File: src/rtl/fp_cmp_arbiter.sv
`default_nettype none
// ============================================================================
// Module   : fp_cmp_arbiter
// Purpose  : Round-robin front end that shares one pipelined less_than
//            comparator among N requesters. It grants one requester per
//            cycle, registers the granted operand pair onto the comparator
//            inputs, and carries a tag (valid + requester index) alongside
//            the comparator pipeline so that each result is routed back to
//            the requester that issued it. There is no stall and no response
//            backpressure.
// Ports    :
//   clk        in   sole clock, rising edge
//   rst        in   synchronous active-high reset
//   req_valid  in   [N]          requester has an operand pair pending
//   req_a      in   [N*(W+1)]    operand A per requester (slice i)
//   req_b      in   [N*(W+1)]    operand B per requester (slice i)
//   req_ready  out  [N]          one-hot grant
//   hold       in   blocks new grants, in-flight work still completes
//   cmp_a      out  [W+1]        registered operand A to comparator
//   cmp_b      out  [W+1]        registered operand B to comparator
//   cmp_less   in   comparator result, LAT cycles after cmp_a/cmp_b
//   rsp_valid  out  [N]          one-cycle response pulse to requester
//   rsp_less   out  comparison result (0 when no response)
//   inflight   out  issued-but-not-responded operation count
// Revision : 1.0  initial release
// ============================================================================
module fp_cmp_arbiter #(
    parameter int N     = 4,
    parameter int WIDTH = 23,
    parameter int LAT   = 3
) (
    input  logic                     clk,
    input  logic                     rst,
    input  logic [N-1:0]             req_valid,
    input  logic [N*(WIDTH+1)-1:0]   req_a,
    input  logic [N*(WIDTH+1)-1:0]   req_b,
    output logic [N-1:0]             req_ready,
    input  logic                     hold,
    output logic [WIDTH:0]           cmp_a,
    output logic [WIDTH:0]           cmp_b,
    input  logic                     cmp_less,
    output logic [N-1:0]             rsp_valid,
    output logic                     rsp_less,
    output logic [$clog2(LAT+2)-1:0] inflight
);

    localparam int OW = WIDTH + 1;
    localparam int PW = (N > 1) ? $clog2(N) : 1;
    localparam int IW = $clog2(LAT + 2);

    // ------------------------------------------------------------------
    // State
    // ------------------------------------------------------------------
    logic [PW-1:0] r_ptr;
    logic [OW-1:0] r_cmp_a;
    logic [OW-1:0] r_cmp_b;
    logic [LAT:0]  r_tag_v;
    logic [PW-1:0] r_tag_i [0:LAT];
    logic [IW-1:0] r_inflight;

    // ------------------------------------------------------------------
    // Round-robin grant: first valid requester at or above the pointer,
    // wrapping modulo N. Reset and hold both suppress any grant.
    // ------------------------------------------------------------------
    logic [N-1:0]  w_grant;
    logic [PW-1:0] w_gidx;
    logic          w_found;
    int            w_cand;

    always_comb begin
        w_grant = '0;
        w_gidx  = '0;
        w_found = 1'b0;
        w_cand  = 0;
        if (!rst && !hold) begin
            for (int k = 0; k < N; k++) begin
                w_cand = int'(r_ptr) + k;
                if (w_cand >= N) begin
                    w_cand = w_cand - N;
                end
                if (!w_found && req_valid[w_cand]) begin
                    w_found = 1'b1;
                    w_gidx  = PW'(w_cand);
                end
            end
        end
        if (w_found) begin
            w_grant[w_gidx] = 1'b1;
        end
    end

    // A grant is only ever issued to a valid requester, so grant == transfer.
    logic w_xfer;
    logic w_rsp;
    assign w_xfer = w_found;
    assign w_rsp  = r_tag_v[LAT];

    // ------------------------------------------------------------------
    // Sequential: pointer, operand registers, tag pipeline, occupancy
    // ------------------------------------------------------------------
    always_ff @(posedge clk) begin
        if (rst) begin
            r_ptr      <= '0;
            r_cmp_a    <= '0;
            r_cmp_b    <= '0;
            r_tag_v    <= '0;
            r_inflight <= '0;
            for (int k = 0; k <= LAT; k++) begin
                r_tag_i[k] <= '0;
            end
        end else begin
            if (w_xfer) begin
                r_ptr   <= (w_gidx == PW'(N - 1)) ? '0 : w_gidx + PW'(1);
                r_cmp_a <= req_a[w_gidx*OW +: OW];
                r_cmp_b <= req_b[w_gidx*OW +: OW];
            end
            // Tag stage k lines up with the comparator's internal stage k;
            // stage LAT coincides with a valid cmp_less.
            r_tag_v[0] <= w_xfer;
            r_tag_i[0] <= w_gidx;
            for (int k = 1; k <= LAT; k++) begin
                r_tag_v[k] <= r_tag_v[k-1];
                r_tag_i[k] <= r_tag_i[k-1];
            end
            r_inflight <= r_inflight + IW'(w_xfer) - IW'(w_rsp);
        end
    end

    // ------------------------------------------------------------------
    // Response routing
    // ------------------------------------------------------------------
    always_comb begin
        rsp_valid = '0;
        if (w_rsp) begin
            rsp_valid[r_tag_i[LAT]] = 1'b1;
        end
    end

    assign rsp_less  = w_rsp & cmp_less;
    assign req_ready = w_grant;
    assign cmp_a     = r_cmp_a;
    assign cmp_b     = r_cmp_b;
    assign inflight  = r_inflight;

endmodule
`default_nettype wire

File: config.mk
export PLATFORM = ihp-sg13g2
export DESIGN_NAME = fp_cmp_arbiter
export DESIGN_NICKNAME = d
export VERILOG_FILES = /design/src/rtl/fp_cmp_arbiter.sv
export SDC_FILE = /design/constraint.sdc
export NUM_CORES = 1
export LEC_CHECK = 0
export BUFFER_PORTS_ARGS = -buffer_cell sg13g2_buf_1
export CAP_MARGIN = 25
export CORE_MARGIN = 20
export CORE_UTILIZATION = 40
export CTS_BUF_LIST = sg13g2_buf_4 sg13g2_buf_8
export DETAILED_ROUTE_END_ITERATION = 7
export PLACE_DENSITY = 0.74
export SLEW_MARGIN = 20
export SYNTH_ARGS = -nofsm -noshare
export SYNTH_HDL_FRONTEND = slang
export SYNTH_SLANG_ARGS = --single-unit
File: constraint.sdc
create_clock -name clk -period 1.84 [get_ports clk]
set_input_delay 0.552 -clock clk [delete_from_list [all_inputs] [get_ports clk]]
set_output_delay 0.552 -clock clk [all_outputs]
set_load 0.05 [all_outputs]
==> results_dict.tcl, run 1 <==
set metrics [dict create \
    final_hold_viol_count 0 \
    cp_cell_sequence "buf_16 -> nor2b_2 -> a221oi_1 -> or2_1 -> and3_2 -> buf_8" \
    slowest_delay_ns 0.22 \
    holdWs_ns 0.262 \
    post-route-min-period_ns 1.86 \
    place.gp.congestion 0.626 \
    cts_root_buffer "buf_4" \
    fp.dieH_um 174 \
    cts.hold.buffers_added 0 \
    highest_layer "Metal4" \
    skew_ns 0.00345 \
    grt_usage_pct 9.79 \
    vdd_drop_max_uv 7130 \
    remaining_drc_errors 0 \
    setup_viol 3 \
    wl_metal4_um 933 \
    synth_warnings 1 \
    grt_pass1_wl_um 33100 \
    worstSetupStartpointType "primary input" \
    syn2layout_area_growth_pct 44.0 \
    viasPerCell 5.49 \
    detail-route-antenna-nets 0 \
    core_area_um2 17100 \
    grt_pass1_vias 4499 \
    synth_area_per_cell_um2 17.9 \
    slowest_stage "a221oi_1" \
    detailed_place_hpwl_um 18900 \
    ys_ff_latch 65 \
    cts_num_sinks 65 \
    drive_gt1_share_pct 9.91 \
    worstMarginPinSlew_ns 0.255 \
    wire_per_inst_um 28.1 \
    syn_area_um2 7160 \
    total_power_uw 4090 \
    fin_crit_sh_pct 101 \
    drt-total-wl_um 22400 \
    dieArea_um2 30200 \
    crit_type "in2out" \
    grt_max_degree 17 \
    fp.dieW_um 174 \
    clkTransAtPathRegs_ns 0.03 \
    synth.most_common_cell "a22oi_1" \
    synth.area.top_cells "dfrbpq_1, a22oi_1, mux2_1, nand2b_1, a221oi_1" \
    leakage_uw 0.487 \
    synthTopCellsByCount "a22oi_1, dfrbpq_1, nand2b_1, mux2_1, a221oi_1" \
    synthCells 399 \
    worst_slack_ns -0.0244 \
    h-tree-depth 4 \
    design_area_um2 10300 \
    port_buffers 259 \
    start_util_pct 41.8 \
    slew_headroom_pct 89.8 \
    required_ns 1.29 \
    cp_max_fo 3 \
    rsz0062_at_grt "true" \
    hold_path_class "reg2reg" \
    num_antenna_cells 0 \
    drtPass1Iterations 4 \
    num_tap_cells 0 \
    num_rows 34 \
    slew_violations 0 \
    p_per_area_nw_per_um2 397 \
    num-fill-cells 940 \
    clock_latency_ns 0.33 \
    post_dp_cell_area_um2 9680 \
    drt_iter0_drc 211 \
    cts_buffer_depth 2 \
    drv_fanout 1 \
    status "finished with violations" \
    metal3WireLength_um 8660 \
    yosysTopAreaCell "dfrbpq_1" \
    place_ws_ns -0.161 \
    endpoint_kind "primary output" \
    num_vias 4377 \
    fmax_mhz 536 \
    fin_nets 984 \
    io_pins 260 \
    grt-ovfl-total 0 \
    cts_tree "built" \
    synth_top_area_share_pct 44.5 \
    synth_ff_type "dfrbpq_1" \
    crit_arrival_ns 1.31 \
    metal2Wirelength_um 12800 \
    numCtsBuffers 17 \
    violations "fanout limit, setup timing" \
    grt_antenna_before_repair 0 \
    setup_tns_ns -0.0414 \
    yosysUniqueCellTypes 29 \
    ys_seq_area_share_pct 44.5 \
    maxCapViolCount 0 \
]
[layout make-up]
| cell class | count | area (um2) | area share, % |
|---|---|---|---|
| Tie cell | 65 | 472 | 4.57 |
| Clock buffer | 17 | 392 | 3.80 |
| Clock inverter | 15 | 81.6 | 0.792 |
| Multi-Input combinational cell | 286 | 3350 | 32.5 |
| Inverter | 7 | 38.1 | 0.369 |
| Timing Repair Buffer | 342 | 2790 | 27.1 |
| Sequential cell | 65 | 3190 | 30.9 |
[where the power goes]
part / switching [uW] / total, uW / internal (uW)
logic: 518 / 860 / 342
registers: 41.1 / 2100 / 2060
clock network: 447 / 1130 / 679
[logic make-up (layout without fill, tap and decap cells)]
logic type / after synthesis / count (layout) / share of synthesized area (%)
and+or+nand+nor: 101 / 101 / 12.8
other: 1 / 65 / 0.101
buffers and inverters: 47 / 381 / 8.90
xor gates and xnor gates: 3 / 3 / 0.608
muxes: 38 / 38 / 9.63
AOI/OAI and AO/OA: 144 / 144 / 23.5
DFF: 65 / 65 / 44.5
[per-stage QoR]
step,utilization (%),cells
2_1_floorplan,-,463
3_3_place_gp,56.5,758
3_5_place_dp,56.5,758
4_1_cts,59.9,796
5_1_grt,60.1,797
6_report,60.1,797
[worst max-delay path, delay by kind of cell]
family          cells  cell delay [ns]
buf+inv             2             0.16
compound gates      1             0.22
simple gates        3             0.38
[final timing paths]
check                     from           end  slack [ns]  depth (start not counted)
hold / removal      r_tag_v[0]    r_tag_v[1]        0.26                          1
setup reg to reg      r_ptr[1]     cmp_a[14]        0.25                          9
setup / recovery  req_valid[2]  req_ready[1]       -0.02                          6
hold reg to reg     r_tag_v[0]    r_tag_v[1]        0.26                          1
[flip-flops by register name (all words and copies together), names as in the netlist]
register / cells
r_ptr: 2
r_tag_i: 8
inflight: 3
cmp_b: 24
r_tag_v: 4
cmp_a: 24
[routing by layer]
layer | vias up | GRT usage, %
Metal2 | 1963 | 27.3
Metal5 | - | 0
Metal3 | 153 | 13.4
Metal4 | 0 | 0.194
Metal1 | 2261 | -
[cells in the final DEF, fill, tap and decap left out, drive strengths merged, types with 4 or more instances in the layout]
master	netlist	layout
buf	40	359
a22oi	75	75
tiehi	1	65
dfrbpq	65	65
nand2b	40	40
mux2	38	38
a21oi	30	30
a221oi	24	24
inv	7	22
o21ai	15	15
and2	14	14
nand2	13	13
nor2b	12	12
nor2	9	9
and3	4	4
nor3	4	4
[what timing repair did]
item / 4_1_cts / 5_1_grt
pin swaps: 5 / 5
gates resized for setup: 7 / 5
endpoints found under the hold margin: 0 / 0
cloned: 0 / 0
endpoints found under the setup margin: 4 / 4
setup buffers: 6 / 1
Note: power is estimated with default switching activity, not from simulation.
==> run 2: changes to the inputs <==
--- a/config.mk
+++ b/config.mk
@@ -11,7 +11,7 @@
 export CORE_UTILIZATION = 40
 export CTS_BUF_LIST = sg13g2_buf_4 sg13g2_buf_8
 export DETAILED_ROUTE_END_ITERATION = 7
-export PLACE_DENSITY = 0.74
+export PLACE_DENSITY = 0.71
 export SLEW_MARGIN = 20
 export SYNTH_ARGS = -nofsm -noshare
 export SYNTH_HDL_FRONTEND = slang
==> constraint.sdc (replaced) <==
create_clock -name clk -period 2.1 [get_ports clk]
set_input_delay 0.63 -clock clk [delete_from_list [all_inputs] [get_ports clk]]
set_output_delay 0.63 -clock clk [all_outputs]
set_load 0.05 [all_outputs]
==> run 2 against run 1 <==
The run ends with fanout limit unresolved. Wire length fell by 1.4%. Via count decreased by 0.34%. Non-clock buffer count shrank 7. Final area fell by 2.0%. Sequential power fell by 12%. Flip-flop and latch count unchanged. Worst hold slack worse by 0.0071 ns. First-iteration DRC count rose by 19%. Critical path depth rose by 2. Largest cell class unchanged. Largest power group unchanged.
==> results_dict.tcl, run 2 (synthesis results as in run 1) <==
set metrics [dict create \
    hold_path_class "reg2reg" \
    place_inst 753 \
    place_ws_ns -0.0221 \
    dieArea_um2 30200 \
    gr-max-usage-layer "Metal2" \
    grt_max_degree 17 \
    grt_antenna_before_repair 0 \
    skew_ns 0.00301 \
    h-tree-depth 4 \
    port_buffers 259 \
    worstSetupStartpointType "primary input" \
    cp_max_fo 3 \
    num_antenna_cells 0 \
    drtPass1Iterations 5 \
    remaining_drc_errors 0 \
    fin_nets 977 \
    start_util_pct 41.8 \
    grt-ovfl-total 0 \
    grt_pass1_wl_um 32200 \
    required_ns 1.47 \
    syn2layout_area_growth_pct 41.2 \
    post-route-min-period_ns 2.06 \
    clkTransAtPathRegs_ns 0.03 \
    fp.dieW_um 174 \
    core_area_um2 17100 \
    slew_violations 0 \
    drt-total-wl_um 22100 \
    stdcell_count 790 \
    drive_gt1_share_pct 8.23 \
    holdWs_ns 0.254 \
    cts_buffer_depth 2 \
    grt_pass1_vias 4323 \
    grt_use_metal3_pct 12.9 \
    layout_common_cells "buf_1, a22oi_1, dfrbpq_1, tiehi, nand2b_1" \
    endpoint_kind "primary output" \
    drv_fanout 1 \
    use_metal4_pct 0.418 \
    cts_root_buffer "buf_4" \
    fmax_mhz 485 \
    fin_crit_sh_pct 98.2 \
    detail-route-antenna-nets 0 \
    cts.hold.buffers_added 0 \
    slew_headroom_pct 90.1 \
    vdd_drop_max_uv 5810 \
    p_per_area_nw_per_um2 350 \
    maxCapViolCount 0 \
    num_rows 34 \
    crit_arrival_ns 1.43 \
    fp.dieH_um 174 \
    numCtsBuffers 17 \
    grt_usage_pct 9.59 \
    violations "fanout limit" \
    metal2_usage_pct 26.8 \
    worstMarginPinSlew_ns 0.249 \
    final_hold_viol_count 0 \
    total_power_uw 3540 \
    num_tap_cells 0 \
    cts_num_sinks 65 \
    drt_iter0_drc 251 \
    wire_per_inst_um 28.0 \
    clock_latency_ns 0.33 \
    setup_viol 0 \
    leakage_uw 0.494 \
    final_common_cell "buf_1" \
    cts_tree "built" \
    crit_type "in2out" \
    num_vias 4362 \
    place.gp.congestion 0.616 \
    status "finished with violations" \
    io_pins 260 \
    detailed_place_hpwl_um 19000 \
    worst_slack_ns 0.0384 \
    viasPerCell 5.52 \
]
-- run 2: worst paths after layout --
kind,slack [ns],cells past startpoint,end,from
setup / recovery,0.04,8,req_ready[3],req_valid[2]
hold / removal,0.25,1,r_tag_i[1][1],r_tag_i[0][1]
setup reg to reg,0.39,11,cmp_a[4],r_ptr[1]
hold reg to reg,0.25,1,r_tag_i[1][1],r_tag_i[0][1]
-- run 2: stage by stage --
| step | utilization, % | TNS (ns) | area [um2] |
|---|---|---|---|
| detailed placement | 55.9 | -0.0889 | 9590 |
| global route | 59.0 | -0.00593 | 10100 |
| floorplan | - | 0 | 7630 |
| global placement | 55.9 | 0 | 9590 |
| CTS | 58.7 | 0 | 10100 |
| finish | 59.0 | 0 | 10100 |
-- run 2: what timing repair did --
item,CTS,global route
setup endpoints to repair,2,3
pin swaps,1,4
resized for setup,0,3
setup buffers,1,4
cloned,0,0
-- run 2: layout make-up --
class | count | area [um2]
Inverter | 7 | 38.1
Tie cell | 65 | 472
Fill cell | 958 | 7040
Clock inverter | 15 | 81.6
Clock buffer | 17 | 392
Sequential cell | 65 | 3180
Timing Repair Buffer | 335 | 2590
Multi-Input combinational cell | 286 | 3350
-- run 2: critical path, cell delays in order --
cell      delay, ns
buf_1          0.08
nor2b_2        0.13
a221oi_1       0.09
buf_1          0.10
nor2_2         0.08
buf_2          0.09
and3_2         0.14
buf_8          0.09
-- run 2: power breakdown --
group          switching, uW  internal (uW)
sequential              36.8           1810
combinational            447            284
clock                    371            594
-- run 2: layer usage --
metal,vias to the layer above,routed length (um)
Metal1,2246,-
Metal2,1959,12700
Metal3,155,8280
Metal4,2,1070
Metal5,-,3
==> run 3: changes to the inputs <==
--- a/config.mk
+++ b/config.mk
@@ -11,7 +11,7 @@
 export CORE_UTILIZATION = 40
 export CTS_BUF_LIST = sg13g2_buf_4 sg13g2_buf_8
 export DETAILED_ROUTE_END_ITERATION = 7
-export PLACE_DENSITY = 0.71
+export PLACE_DENSITY = 0.76
 export SLEW_MARGIN = 20
 export SYNTH_ARGS = -nofsm -noshare
 export SYNTH_HDL_FRONTEND = slang
==> constraint.sdc (replaced) <==
create_clock -name clk -period 2.4 [get_ports clk]
set_input_delay 0.72 -clock clk [delete_from_list [all_inputs] [get_ports clk]]
set_output_delay 0.72 -clock clk [all_outputs]
set_load 0.05 [all_outputs]
==> run 3 against run 2 <==
The flow still finishes with violations (fanout limit). First-iteration DRC count fell by 20%. Final cell count down 2.5%. Combinational power is 17% lower. Setup slack better by 0.057 ns. Non-clock buffer count fell by 20. Wire length shrank 4.3%. Count of clock-buffer cells in the layout did not move. Die area stayed put. Global-route usage shrank 0.34 points.
==> results_dict.tcl, run 3 (synthesis results as in run 1) <==
set metrics [dict create \
    fmax_mhz 434 \
    cts.hold.buffers_added 0 \
    detailed_place_hpwl_um 18300 \
    leakage_uw 0.505 \
    numCtsBuffers 17 \
    cts_resized 0 \
    endpoint_kind "primary output" \
    fp.dieH_um 174 \
    violations "fanout limit" \
    rsz0062_at_grt "false" \
    worstMarginPinSlew_ns 0.298 \
    detail-route-antenna-nets 0 \
    final_common_cell "buf_1" \
    required_ns 1.68 \
    num_tap_cells 0 \
    rr_startpoint "r_ptr[1]" \
    dieArea_um2 30200 \
    endpoint "req_ready[2]" \
    regToRegEndpoint "cmp_b[13]" \
    regToRegSetupSlack_ns 0.64 \
    grt-ovfl-total 0 \
    crit_type "in2out" \
    wl_metal4_um 644 \
    core_area_um2 17100 \
    io_pins 260 \
    grt_usage_pct 9.25 \
    num_vias 4233 \
    crit_arrival_ns 1.58 \
    hold_path_class "reg2reg" \
    metal3WireLength_um 8480 \
    setup_tns_ns 0 \
    place.gp.congestion 0.633 \
    num_antenna_cells 0 \
    maxCapViolCount 0 \
    fin_nets 957 \
    layout_common_cells "buf_1, a22oi_1, dfrbpq_1, tiehi, nand2b_1" \
    h-tree-depth 4 \
    start_util_pct 41.8 \
    drive_gt1_share_pct 7.01 \
    cts_num_sinks 65 \
    metal2Wirelength_um 12000 \
    grt_pass1_wl_um 31100 \
    clkTransAtPathRegs_ns 0.03 \
    startpoint "req_valid[0]" \
    clock_latency_ns 0.33 \
    remaining_drc_errors 0 \
    drt_iter0_drc 200 \
    status "finished with violations" \
    cp_max_fo 6 \
    grt_antenna_before_repair 0 \
    p_per_area_nw_per_um2 311 \
    holdWs_ns 0.260 \
    grt_pass1_vias 4241 \
    slew_headroom_pct 88.1 \
    fin_crit_sh_pct 96.0 \
    grt_max_degree 17 \
    port_buffers 259 \
    slew_violations 0 \
    cts_root_buffer "buf_4" \
    final_hold_viol_count 0 \
    num_rows 34 \
    post_cts.repair.setup_buffers 0 \
    vdd_drop_max_uv 3620 \
    cts_buffer_depth 2 \
    setup_viol 0 \
    post-route-min-period_ns 2.30 \
    cts_tree "built" \
    wire_per_inst_um 27.4 \
    skew_ns 0.00287 \
    drv_fanout 1 \
    syn2layout_area_growth_pct 37.8 \
    rr_worst_depth 9 \
    fp.dieW_um 174 \
    viasPerCell 5.50 \
    worstSetupStartpointType "primary input" \
    drtPass1Iterations 4 \
    num-fill-cells 976 \
    drt-total-wl_um 21100 \
]
-- run 3: worst min-delay path by stage --
stage                  startpoint             to  slack (ns)  cells past startpoint
floorplan           r_tag_i[0][0]  r_tag_i[1][0]        0.25                      1
global placement    r_tag_i[0][0]  r_tag_i[1][0]        0.25                      1
detailed placement     r_tag_v[1]     r_tag_v[2]        0.25                      1
CTS                 r_tag_i[0][1]  r_tag_i[1][1]        0.26                      1
global route        r_tag_i[0][0]  r_tag_i[1][0]        0.27                      1
finish              r_tag_i[0][0]  r_tag_i[1][0]        0.26                      1
-- run 3: layout make-up --
class                   count  area (um2)  share of cell area, %
inverters                   7        38.1                  0.386
tie cells                  65         472                   4.78
clock buffers              17         392                   3.97
repair buffers            315        2360                   24.0
clock inverters            15        81.6                  0.828
multi-input cells         286        3330                   33.8
flip-flops and latches     65        3180                   32.3
-- run 3: routing by layer --
layer	share of wire (%)	track usage (%)	up-vias
Metal5	0.052	0	-
Metal4	3.0	0.284	4
Metal3	40	13.3	95
Metal2	57	24.8	1924
Metal1	-	-	2210
-- run 3: power breakdown --
part | internal (uW) | total, uW | switching [uW]
registers | 1580 | 1610 | 31.2
clock network | 520 | 841 | 321
logic | 226 | 610 | 384
total | 2330 | 3060 | 736
-- run 3: through the flow --
stage	util [%]	instances	power, uW	worst slack, ns	cell area, um2
detailed placement	54.8	738	2240	0.103	9390
global route	57.5	770	3190	0.0209	9860
finish	57.5	770	3060	0.0957	9860
global placement	54.8	738	2220	0.117	9390
floorplan	-	463	2060	0.0202	7630
CTS	57.5	770	3090	0.0878	9860
-- run 3: critical path, cell delays in order --
cell,delay (ns)
buf_1,0.09
nand2_1,0.09
a21oi_1,0.09
a221oi_1,0.05
buf_2,0.12
buf_1,0.12
nor3_1,0.17
buf_8,0.14
